**src/rtl/bit_counter_pkg.sv**
```systemverilog
// Shared width helpers and the tag payload that travels alongside each word in the counter pipeline.
package bit_counter_pkg;

    localparam int unsigned TAG_ID_W = 8;

    function automatic int unsigned cnt_w(input int unsigned width);
        return 32'($clog2(width)) + 32'd1;
    endfunction

    function automatic int unsigned id_w(input int unsigned n);
        return 32'($clog2(n));
    endfunction

    typedef struct packed {
        logic                val;
        logic [TAG_ID_W-1:0] id;
    } tag_t;

endpackage

```
**src/rtl/bit_counter_rr_arb.sv**
```systemverilog
// Round-robin arbiter: one-hot and binary grant, pointer moves past the last winner.
module bit_counter_rr_arb
    import bit_counter_pkg::*;
#(
    parameter int unsigned REQ_NUM = 4
) (
    input  logic                       clk_i,
    input  logic                       rst_ni,
    input  logic                       en_i,
    input  logic [REQ_NUM-1:0]         req_i,
    output logic [REQ_NUM-1:0]         gnt_oh_o,
    output logic [id_w(REQ_NUM)-1:0]   gnt_id_o
);

    localparam int unsigned ID_W = id_w(REQ_NUM);

    logic [ID_W-1:0] ptr_q, ptr_d;
    logic [ID_W-1:0] idx;
    logic            found;

    // Search from the pointer, wrapping modulo REQ_NUM; first hit wins.
    always_comb begin
        gnt_oh_o = '0;
        gnt_id_o = '0;
        found    = 1'b0;
        idx      = '0;
        for (int unsigned i = 0; i < REQ_NUM; i++) begin
            idx = ID_W'((32'(ptr_q) + i) % REQ_NUM);
            if (en_i && !found && req_i[idx]) begin
                found         = 1'b1;
                gnt_oh_o[idx] = 1'b1;
                gnt_id_o      = idx;
            end
        end
        ptr_d = ptr_q;
        if (found) begin
            ptr_d = (32'(gnt_id_o) == REQ_NUM - 1) ? '0 : gnt_id_o + ID_W'(1);
        end
    end

    always_ff @(posedge clk_i or negedge rst_ni) begin
        if (!rst_ni) begin
            ptr_q <= '0;
        end else begin
            ptr_q <= ptr_d;
        end
    end

endmodule

```
**src/rtl/bit_counter_arbiter.sv**
```systemverilog
// Shares one fixed-latency popcount pipeline among REQ_NUM requesters; a tag pipe
// carries each requester ID alongside its word so results return to the sender.
module bit_counter_arbiter
    import bit_counter_pkg::*;
#(
    parameter int unsigned REQ_NUM = 4,
    parameter int unsigned WIDTH   = 16,
    parameter int unsigned LATENCY = 4
) (
    input  logic                           clk_i,
    input  logic                           rst_ni,
    input  logic [REQ_NUM-1:0]             req_val_i,
    input  logic [REQ_NUM-1:0][WIDTH-1:0]  req_data_i,
    output logic [REQ_NUM-1:0]             req_ready_o,
    output logic [WIDTH-1:0]               cnt_data_o,
    output logic                           cnt_data_val_o,
    input  logic [cnt_w(WIDTH)-1:0]        cnt_count_i,
    input  logic                           cnt_count_val_i,
    output logic [REQ_NUM-1:0]             resp_val_o,
    output logic [id_w(REQ_NUM)-1:0]       resp_id_o,
    output logic [cnt_w(WIDTH)-1:0]        resp_count_o,
    output logic                           busy_o,
    output logic                           err_o
);

    localparam int unsigned CNT_W = cnt_w(WIDTH);
    localparam int unsigned ID_W  = id_w(REQ_NUM);
    localparam int unsigned DR_W  = $clog2(LATENCY + 2);
    localparam logic [DR_W-1:0] DRAIN_INIT = DR_W'(LATENCY + 1);

    logic [DR_W-1:0]    drain_q, drain_d;
    logic               issue_val_q, issue_val_d;
    logic [ID_W-1:0]    issue_id_q, issue_id_d;
    logic [WIDTH-1:0]   data_q, data_d;
    tag_t               tag_q [LATENCY];
    tag_t               tag_d [LATENCY];
    logic [REQ_NUM-1:0] resp_val_q, resp_val_d;
    logic [ID_W-1:0]    resp_id_q, resp_id_d;
    logic [CNT_W-1:0]   resp_count_q, resp_count_d;
    logic               busy_q, busy_d;
    logic               err_q, err_d;

    logic               drain_done;
    logic [REQ_NUM-1:0] gnt_oh;
    logic [ID_W-1:0]    gnt_id;
    tag_t               tag_out;
    logic [ID_W-1:0]    tag_id;
    logic               hit;
    logic               mismatch;

    assign drain_done = (drain_q == '0);

    bit_counter_rr_arb #(
        .REQ_NUM (REQ_NUM)
    ) u_arb (
        .clk_i    (clk_i),
        .rst_ni   (rst_ni),
        .en_i     (drain_done),
        .req_i    (req_val_i),
        .gnt_oh_o (gnt_oh),
        .gnt_id_o (gnt_id)
    );

    assign tag_out  = tag_q[LATENCY-1];
    assign tag_id   = ID_W'(tag_out.id);
    // Counter results are untrusted until the drain window has flushed stale words.
    assign hit      = drain_done && cnt_count_val_i && tag_out.val;
    assign mismatch = drain_done && (cnt_count_val_i != tag_out.val);

    always_comb begin
        drain_d      = drain_q;
        issue_val_d  = |gnt_oh;
        issue_id_d   = issue_id_q;
        data_d       = data_q;
        resp_val_d   = '0;
        resp_id_d    = resp_id_q;
        resp_count_d = resp_count_q;
        err_d        = err_q | mismatch;

        if (!drain_done) begin
            drain_d = drain_q - DR_W'(1);
        end

        if (issue_val_d) begin
            issue_id_d = gnt_id;
            data_d     = req_data_i[gnt_id];
        end

        tag_d[0] = '{val: issue_val_q, id: TAG_ID_W'(issue_id_q)};
        for (int i = 1; i < int'(LATENCY); i++) begin
            tag_d[i] = tag_q[i-1];
        end

        if (hit) begin
            resp_val_d   = REQ_NUM'(1) << tag_id;
            resp_id_d    = tag_id;
            resp_count_d = cnt_count_i;
        end

        // Busy mirrors the next-cycle contents of the issue register and tag pipe.
        busy_d = issue_val_d | issue_val_q;
        for (int i = 0; i < int'(LATENCY) - 1; i++) begin
            busy_d = busy_d | tag_q[i].val;
        end
    end

    always_ff @(posedge clk_i or negedge rst_ni) begin
        if (!rst_ni) begin
            drain_q      <= DRAIN_INIT;
            issue_val_q  <= 1'b0;
            issue_id_q   <= '0;
            data_q       <= '0;
            resp_val_q   <= '0;
            resp_id_q    <= '0;
            resp_count_q <= '0;
            busy_q       <= 1'b0;
            err_q        <= 1'b0;
            for (int i = 0; i < int'(LATENCY); i++) begin
                tag_q[i] <= '0;
            end
        end else begin
            drain_q      <= drain_d;
            issue_val_q  <= issue_val_d;
            issue_id_q   <= issue_id_d;
            data_q       <= data_d;
            resp_val_q   <= resp_val_d;
            resp_id_q    <= resp_id_d;
            resp_count_q <= resp_count_d;
            busy_q       <= busy_d;
            err_q        <= err_d;
            for (int i = 0; i < int'(LATENCY); i++) begin
                tag_q[i] <= tag_d[i];
            end
        end
    end

    assign req_ready_o    = gnt_oh;
    assign cnt_data_o     = data_q;
    assign cnt_data_val_o = issue_val_q;
    assign resp_val_o     = resp_val_q;
    assign resp_id_o      = resp_id_q;
    assign resp_count_o   = resp_count_q;
    assign busy_o         = busy_q;
    assign err_o          = err_q;

endmodule

```
**config.mk**
```make
export PLATFORM = ihp-sg13g2
export DESIGN_NAME = bit_counter_arbiter
export DESIGN_NICKNAME = d
export VERILOG_FILES = /design/src/rtl/bit_counter_pkg.sv /design/src/rtl/bit_counter_rr_arb.sv /design/src/rtl/bit_counter_arbiter.sv
export SDC_FILE = /design/constraint.sdc
export NUM_CORES = 1
export LEC_CHECK = 0
export ABC_AREA = 1
export BUFFER_PORTS_ARGS = -buffer_cell sg13g2_buf_4
export CORE_UTILIZATION = 45
export DETAILED_ROUTE_END_ITERATION = 7
export PLACE_DENSITY = 0.73
export SKIP_LAST_GASP = 1
export SLEW_MARGIN = 20
export SYNTH_ARGS = -nofsm -noshare
export SYNTH_HDL_FRONTEND = slang
export SYNTH_SLANG_ARGS = --single-unit
```
**constraint.sdc**
```tcl
create_clock -name clk_i -period 1.8 [get_ports clk_i]
set_input_delay 0.09 -clock clk_i [delete_from_list [all_inputs] [get_ports clk_i]]
set_output_delay 0.09 -clock clk_i [all_outputs]
set_load 0.01 [all_outputs]
```
Yosys cells after proc, flatten, opt, wreduce, memory -nomap -nowiden. Cells that the tools add are included.

Multiplexer cells: 32. Magnitude comparators: 9. Reduce and logical (&&, ||, !) cells: 19. Bitwise gates (word level): 8. Add/sub/neg operators: 5. Shifts and indexed selects: 1. Equal/unequal tests: 2.

Operators by type and width (number): $bmux 16 s2 (1); $mux 4 (5); $mux 16 (1); $lt 2x3->1 const B (5); $logic_and 1x1->1 (14); $mux 1 (12); $or 4x4->4 (3); $mux 2 (5); $bmux 1 s2 (4); $demux 1 s2 (4); $ge 2x1->1 const B (4); $or 1x1->1 (5); $add 2x1->2 const B (2); $add 2x2->2 const B (2); $reduce_or 4->1 (1); $shl 1x2->4 const A (1); $logic_not 1->1 (3); $logic_not 3->1 (1); $sub 3x1->3 const B (1); $eq 2x2->1 const B (1); $ne 1x1->1 (1).

Register bits: 49. Input port bits: 76. Logic and storage cells: 94. Output and inout port bits: 34.

Longest topological paths before layout. Gate-level depths: netlist (run 1).

Word-level depth: 21. Depth in mapped cells: 17. Mapped depth without buffers: 16.

By module. Synthesis (run 1) repeated with hierarchy kept, for this count alone.

Cell total of the unflattened synthesis: 371. Area, all modules: 5051.3 um2.

By module, submodules not included: bit_counter_arbiter (area an instance 4254.8 um2, cells an instance 291, times used 1, seq. area each 2302.5 um2); bit_counter_rr_arb (area an instance 796.5 um2, cells an instance 80, times used 1, seq. area each 98.0 um2).

Worst setup path before layout (run 1). OpenSTA, ideal clock, no wires.

Path kind: register to register. Start: reg u_arb.ptr_q[0]. End: reg data_q[12] (netlist: cnt_data_o[12]). Data required time: 1680 ps. Period minus slack after synthesis: 1587 ps. Cell stages (with the launch flop): 16. Arrival time: 1467 ps. Slack: 213 ps. Buffers on the path: 3. Library setup time: 120 ps. Cell sequence: dfrbpq_1 -> buf_8 -> xor2_1 -> nand2_1 -> o21ai_1 -> nor3_2 -> a21oi_2 -> nand2_2 -> nor2b_2 -> buf_8 -> nand2_2 -> nor2_2 -> inv_4 -> buf_8 -> nand2_2 -> nand2_1.

Elaborated cells on any way between the ends: 58. Classes of those cells: add/sub (3); order compare (8); mux (29); bitwise (3); reduce/logical (15).

RTL lines: start: declaration (RTL line bit_counter_rr_arb.sv:17) `logic [ID_W-1:0] ptr_q, ptr_d;`; start signal: assignment (RTL line bit_counter_rr_arb.sv:45) `ptr_q <= ptr_d;`; parallel branches: the longest is 15 deep, another holds $lt 2x3->1; $mux 4 * (RTL line bit_counter_rr_arb.sv:29) `if (en_i && !found && req_i[idx]) begin`; $reduce_or 4->1 * (RTL line bit_counter_arbiter.sv:72) `issue_val_d = |gnt_oh;`; named net issue_val_d (RTL line bit_counter_arbiter.sv:32) `logic issue_val_q, issue_val_d;`; end signal: assignment (RTL line bit_counter_arbiter.sv:125) `data_q <= data_d;`; end: declaration (RTL line bit_counter_arbiter.sv:34) `logic [WIDTH-1:0] data_q, data_d;`.

Mark *: on every way through the listed nets, which the timed path passes. The select of a mux whose other input is x is not followed. A chain may end at the register's enable or synchronous reset.

Worst setup path in the final report (run 1).
Start: reg u_arb.ptr_q[1]. End: reg data_q[1] (netlist: cnt_data_o[1]).

Longest elaborated chain between the ends: 18. Elaborated cells on any way between the ends: 58. Classes of those cells: add/sub (3); order compare (8); mux (29); bitwise (3); reduce/logical (15).

RTL lines: parallel branches: the longest is 18 deep, another holds $lt 2x3->1.

Several ways; the timed one is not identified. The select of a mux whose other input is x is not followed.

==> results_dict.tcl, run 1 <==
set metrics [dict create \
    rr_worst_depth 15 \
    cp_num_buf_inv 5 \
    grt_util_metal4_pct 0.139 \
    vias_in_the_first_global_route 2912 \
    hold_path.class "primary input to flop" \
    routedWlPerCell_um 21.7 \
    grt_usage_pct 7.93 \
    cp.arrival_ps 1820 \
    placed_wire_length_estimate_um 9560 \
    critical_path.reg2reg.endpoint "cnt_data_o[1]" \
    num_rows 27 \
    timing.critical_path.required_ps 1910 \
    synth.net_count 445 \
    worst-setup-path-type "flop to flop" \
    synth.yosys.seq_area_share_pct 47.0 \
    final_antenna_net_count 0 \
    final_layout_size_suffix_gt1_share_pct 30.4 \
    io_buffer_count 109 \
    initial_core_util_pct 47.2 \
    use_metal2_pct 18.9 \
    r2r_setup_slack_ps 100 \
    die_width_um 142 \
    ys_ff_latch 49 \
    dr_total_vias 2788 \
    status "finished, final reports clean" \
    critical_path.max_fanout 8 \
    ys_warn_count 1 \
    grtUsagemetal3_pct 13.3 \
    worst_r2r_startpoint "u_arb.ptr_q[1]" \
    crit_path_cell_trace "xor2_1, nand2_1, o21ai_1, buf_1, inv_1, nand3_1, buf_1, o21ai_1, nor2_2, nand2_2, nor2_2, inv_4, buf_4, nand2_2, nand2_1" \
    gp_congestion 0.588 \
    timing.critical_path.slowest_stage_cell "sg13g2_dfrbpq_1" \
    unrepaired_setup_endpoints_after_global_routing "yes" \
    area_growth_pct 41.8 \
    die-height_um 142 \
    diodes 0 \
    clock_path_buffers 2 \
    final_core_util_pct 66.9 \
    dr.pass1.iters 4 \
    timing_worst_slew_pin_value_ps 335 \
    num_io_pins 110 \
    die_area_um2 20000 \
    max-cap-violations 0 \
    largest_net_degree_at_the_start_of_global_routing 9 \
    min_period_over_period_pct 94.7 \
    drt_iter0_markers 102 \
    hold_viol 0 \
    post-route-cell-area_um2 7250 \
    cts-buffers-inserted 9 \
    post_cts_clock_slew_at_the_launch_and_capture_registers_of_the_worst_setup_and_hold_paths_ps 50 \
    tritoncts_clock_tree "done" \
    library_cell_used_as_clock_root_buffer "sg13g2_buf_4" \
    ys_types 28 \
    clock_sink_count 49 \
    crit_cells 15 \
    setup.worst_path.end_class "flop" \
    grt_pass1_wl_um 18100 \
    timing.final.crit_period_ps 1700 \
    setup-tns-final_ps 0 \
    cp_top_family "simple AND/OR/NAND/NOR gates" \
    drt-vias-per-instance 5.14 \
    achievable-frequency_mhz 587 \
    setup.worst_path.start "u_arb.ptr_q[1]" \
    well_tap_count 0 \
    place_area_um2 6810 \
    drc 0 \
    drt_wl_total_um 11700 \
    clock_skew_ps 5.52 \
    setup.worst_path.start_class "flop" \
    globalRoute.totalOverflow 0 \
    htree_depth 3 \
    setup_violations 0 \
    gr-max-usage-layer "Metal2" \
    nNetsFinal 613 \
    placeable_area_um2 10800 \
    drv_fanout 0 \
    fin_worst_hold_slack_ps 58.5 \
    largest_incremental_delay_on_the_critical_path_ps 250 \
    endpoint "cnt_data_o[1]" \
    maxSlewHeadroom_pct 86.6 \
    slew_viol_final 0 \
    syn-mean-instance-area_um2 13.8 \
    synthCells 369 \
    clkLatencyLatePin_ps 230 \
    antenna_found_initial 0 \
    syn_area_um2 5110 \
]
state kept, by name, summed over array words and instances (netlist names):
signal and flops:
resp_count_o 5, u_arb.ptr_q 2, tag_id 2, resp_id_o 2, tag_d 9, issue_id_q 2
cnt_data_val_o 1, tag_out 1, drain_q 3, err_o 1, busy_o 1, resp_val_o 4
cnt_data_o 16
metrics by stage:
step,setup slack [ps],instances
after global placement,41.8,501
after floorplan,213,369
after detailed placement,4.42,501
final,96.2,542
after global routing,-63.8,542
after CTS,3.85,517
synthesized netlist by cell type, drive strengths merged:
master	instances	area, um2
xor2	2	29.0
nand2b	15	136
nand3b	1	12.7
nand2	82	650
nand3	39	354
nor3	28	261
buf	16	210
o21ai	7	63.5
nand4	2	21.8
nor2	55	414
nor2b	2	21.8
nor4	1	10.9
a22oi	1	10.8
mux2	5	90.7
a21o	3	38.1
a21oi	8	83.5
inv	52	292
dfrbpq	49	2400
and2	1	9.07
layout make-up:
cell class	instances	area [um2]
Clock buffer	9	131
Clock inverter	7	38.1
Fill cell	570	3580
Inverter	52	298
Multi-Input combinational cell	252	2220
Sequential cell	49	2400
Timing Repair Buffer	173	2160
repair_timing:
item                                    CTS  global route
endpoints found under the setup margin    3            21
hold buffers                              0             0
gates resized for setup                   1            19
pin swaps                                 1             9
setup buffers                             0            26
layout by cell type (no fill, tap or decap), types with 2 or more instances in the layout:
| cell type | instances |
|---|---|
| sg13g2_buf_4 | 122 |
| sg13g2_nand2_1 | 67 |
| sg13g2_inv_1 | 55 |
| sg13g2_nor2_1 | 51 |
| sg13g2_dfrbpq_1 | 48 |
| sg13g2_buf_1 | 48 |
| sg13g2_nand3_1 | 39 |
| sg13g2_nor3_1 | 27 |
| sg13g2_nand2_2 | 15 |
| sg13g2_nand2b_1 | 13 |
| sg13g2_buf_2 | 8 |
| sg13g2_o21ai_1 | 7 |
| sg13g2_a21oi_1 | 5 |
| sg13g2_mux2_1 | 5 |
| sg13g2_nor2_2 | 4 |
| sg13g2_buf_8 | 4 |
| sg13g2_a21oi_2 | 3 |
| sg13g2_a21o_1 | 3 |
| sg13g2_nand2b_2 | 2 |
| sg13g2_inv_2 | 2 |
| sg13g2_xor2_1 | 2 |
| sg13g2_nand4_1 | 2 |
| sg13g2_inv_4 | 2 |
logic make-up (layout without fill, tap and decap cells):
| kind of cell | after synthesis | after routing | share of synthesized area (%) |
|---|---|---|---|
| mux | 5 | 5 | 1.78 |
| compound gates | 19 | 19 | 3.83 |
| flops | 49 | 49 | 47.0 |
| buf+inv | 68 | 241 | 9.84 |
| simple gates | 226 | 226 | 37.0 |
| xor+xnor | 2 | 2 | 0.568 |
worst min-delay path by stage:
stage,cells past startpoint,to,start
floorplan,0,tag_d[0],tag_d[9]
global placement,0,tag_d[10],tag_d[19]
detailed placement,0,tag_id[0],tag_d[0]
CTS,2,resp_count_o[4],cnt_count_i[4]
global route,2,resp_count_o[4],cnt_count_i[4]
finish,2,resp_count_o[4],cnt_count_i[4]
routing by layer:
layer   wire length (um)  share of wire (%)
Metal5                 0                  0
Metal4               196                1.7
Metal3              5450                 46
Metal2              6100                 52
Power of run 1 is not shown: default switching activity piles up to over one toggle a cycle in this logic, so the estimate is an artifact.
==> run 2, diff against run 1 <==
==> constraint.sdc (replaced) <==
create_clock -name clk_i -period 2.05 [get_ports clk_i]
set_input_delay 0.41 -clock clk_i [delete_from_list [all_inputs] [get_ports clk_i]]
set_output_delay 0.41 -clock clk_i [all_outputs]
set_load 0.01 [all_outputs]
==> results_dict.tcl, run 2 (same netlist as run 1, synthesis figures left out) <==
set metrics [dict create \
    timing_worst_slew_pin_value_ps 360 \
    placed_wire_length_estimate_um 9590 \
    final_layout_size_suffix_gt1_share_pct 29.7 \
    initial_core_util_pct 47.2 \
    placeable_area_um2 10800 \
    antenna_found_initial 0 \
    largest_net_degree_at_the_start_of_global_routing 9 \
    setup.worst_path.start "drain_q[1]" \
    grt_pass1_wl_um 18400 \
    cp.arrival_ps 1500 \
    die_area_um2 20000 \
    htree_depth 3 \
    setup_violations 0 \
    die_width_um 142 \
    slew_viol_final 0 \
    rr_worst_depth 15 \
    final_core_util_pct 65.0 \
    drv_fanout 0 \
    setup.worst_path.end_class "primary output" \
    clkLatencyLatePin_ps 230 \
    place_area_um2 6810 \
    nNetsFinal 593 \
    globalRoute.totalOverflow 0 \
    largest_register_ffs 16 \
    final_cell_mix "sg13g2_buf_4 (121), sg13g2_nand2_1 (67), sg13g2_inv_1 (56), sg13g2_nor2_1 (51), sg13g2_dfrbpq_1 (47)" \
    vias_in_the_first_global_route 2976 \
    dr_total_vias 2792 \
    drc 0 \
    drt_iter0_markers 154 \
    grt_usage_pct 8.12 \
    final_antenna_net_count 0 \
    r2r_setup_slack_ps 220 \
    clock_skew_ps 4.95 \
    post_cts_clock_slew_at_the_launch_and_capture_registers_of_the_worst_setup_and_hold_paths_ps 50 \
    hold_viol 0 \
    worst-setup-path-type "flop to primary output" \
    register_area_um2 2400 \
    timing.critical_path.required_ps 1640 \
    routedWlPerCell_um 22.4 \
    setup-tns-final_ps 0 \
    critical_path.reg2reg.endpoint "cnt_data_o[1]" \
    clock_path_buffers 2 \
    postCtsHoldBufs 0 \
    layout.filler_cells 568 \
    endpoint "req_ready_o[2]" \
    stdcell_count 522 \
    maxSlewHeadroom_pct 85.6 \
    hold_path.class "flop to flop" \
    dr.pass1.iters 4 \
    setup.worst_path.start_class "flop" \
    critical_path.max_fanout 4 \
    diodes 0 \
    tritoncts_clock_tree "done" \
    min_period_over_period_pct 93.2 \
    area_growth_pct 37.7 \
    clock_sink_count 49 \
    post-route-cell-area_um2 7040 \
    drt-vias-per-instance 5.35 \
    io_buffer_count 109 \
    timing.final.crit_period_ps 1910 \
    achievable-frequency_mhz 524 \
    die-height_um 142 \
    library_cell_used_as_clock_root_buffer "sg13g2_buf_4" \
    worst_hold_path.num_cells 0 \
    max-cap-violations 0 \
    well_tap_count 0 \
    mostFrequentLayoutCell "sg13g2_buf_4" \
    worst_r2r_startpoint "u_arb.ptr_q[0]" \
    num_io_pins 110 \
    dp.cells 500 \
    cts-buffers-inserted 9 \
    status "finished, final reports clean" \
    multiInputGateArea_um2 2210 \
    gp_congestion 0.582 \
    drt_wl_total_um 11700 \
    num_rows 27 \
]
[run 2: cell count changes in the layout (fill, tap and decap cells not counted), sizes merged]
cell,previous run,this run
buf,182,162
[run 2: critical path, cell delays in order (launching register included)]
cell and delay (ps):
sg13g2_dfrbpq_1 190, sg13g2_nand2b_1 130, sg13g2_nor2_2 120, sg13g2_nand2_2 100, sg13g2_a21oi_2 110, sg13g2_nor3_2 80, sg13g2_buf_1 90, sg13g2_a21oi_2 90
sg13g2_nand2b_1 90, sg13g2_nand3_1 140, sg13g2_buf_4 120
[run 2: worst min-delay path by stage]
stage	startpoint	to	slack [ps]
final	tag_d[0]	tag_id[0]	200
after global routing	tag_d[18]	tag_d[9]	200
after CTS	tag_d[0]	tag_id[0]	200
after detailed placement	tag_d[0]	tag_id[0]	180
after global placement	tag_d[18]	tag_d[9]	190
after floorplan	tag_d[9]	tag_d[0]	180
[run 2: layout make-up]
| cell class | instances | area share (%) |
|---|---|---|
| Clock inverter | 7 | 0.541 |
| Inverter | 52 | 4.15 |
| Timing Repair Buffer | 153 | 27.9 |
| Multi-Input combinational cell | 252 | 31.4 |
| Clock buffer | 9 | 1.86 |
| Sequential cell | 49 | 34.2 |
[run 2: metrics by stage]
stage | setup WS, ps | hold WS [ps]
final | 140 | 197
after global routing | -29.2 | 203
after CTS | 33.4 | 198
after detailed placement | 89.0 | 184
after global placement | 127 | 185
after floorplan | 329 | 184
[run 2: routing by layer]
layer / vias up / GRT usage [%] / part of all wire, % / routed length [um]
Metal5: - / 0 / 0 / 0
Metal4: 0 / 0.302 / 2.2 / 261
Metal3: 59 / 14.1 / 50 / 5870
Metal2: 1235 / 18.6 / 48 / 5580
Metal1: 1498 / - / - / -
[run 2: repair_timing]
item | 4_1_cts | 5_1_grt
setup buffers | 0 | 6
hold endpoints to repair | 0 | 0
resized for setup | 0 | 3
setup endpoints to repair | 0 | 4
Power of run 2 is left out for the same reason.
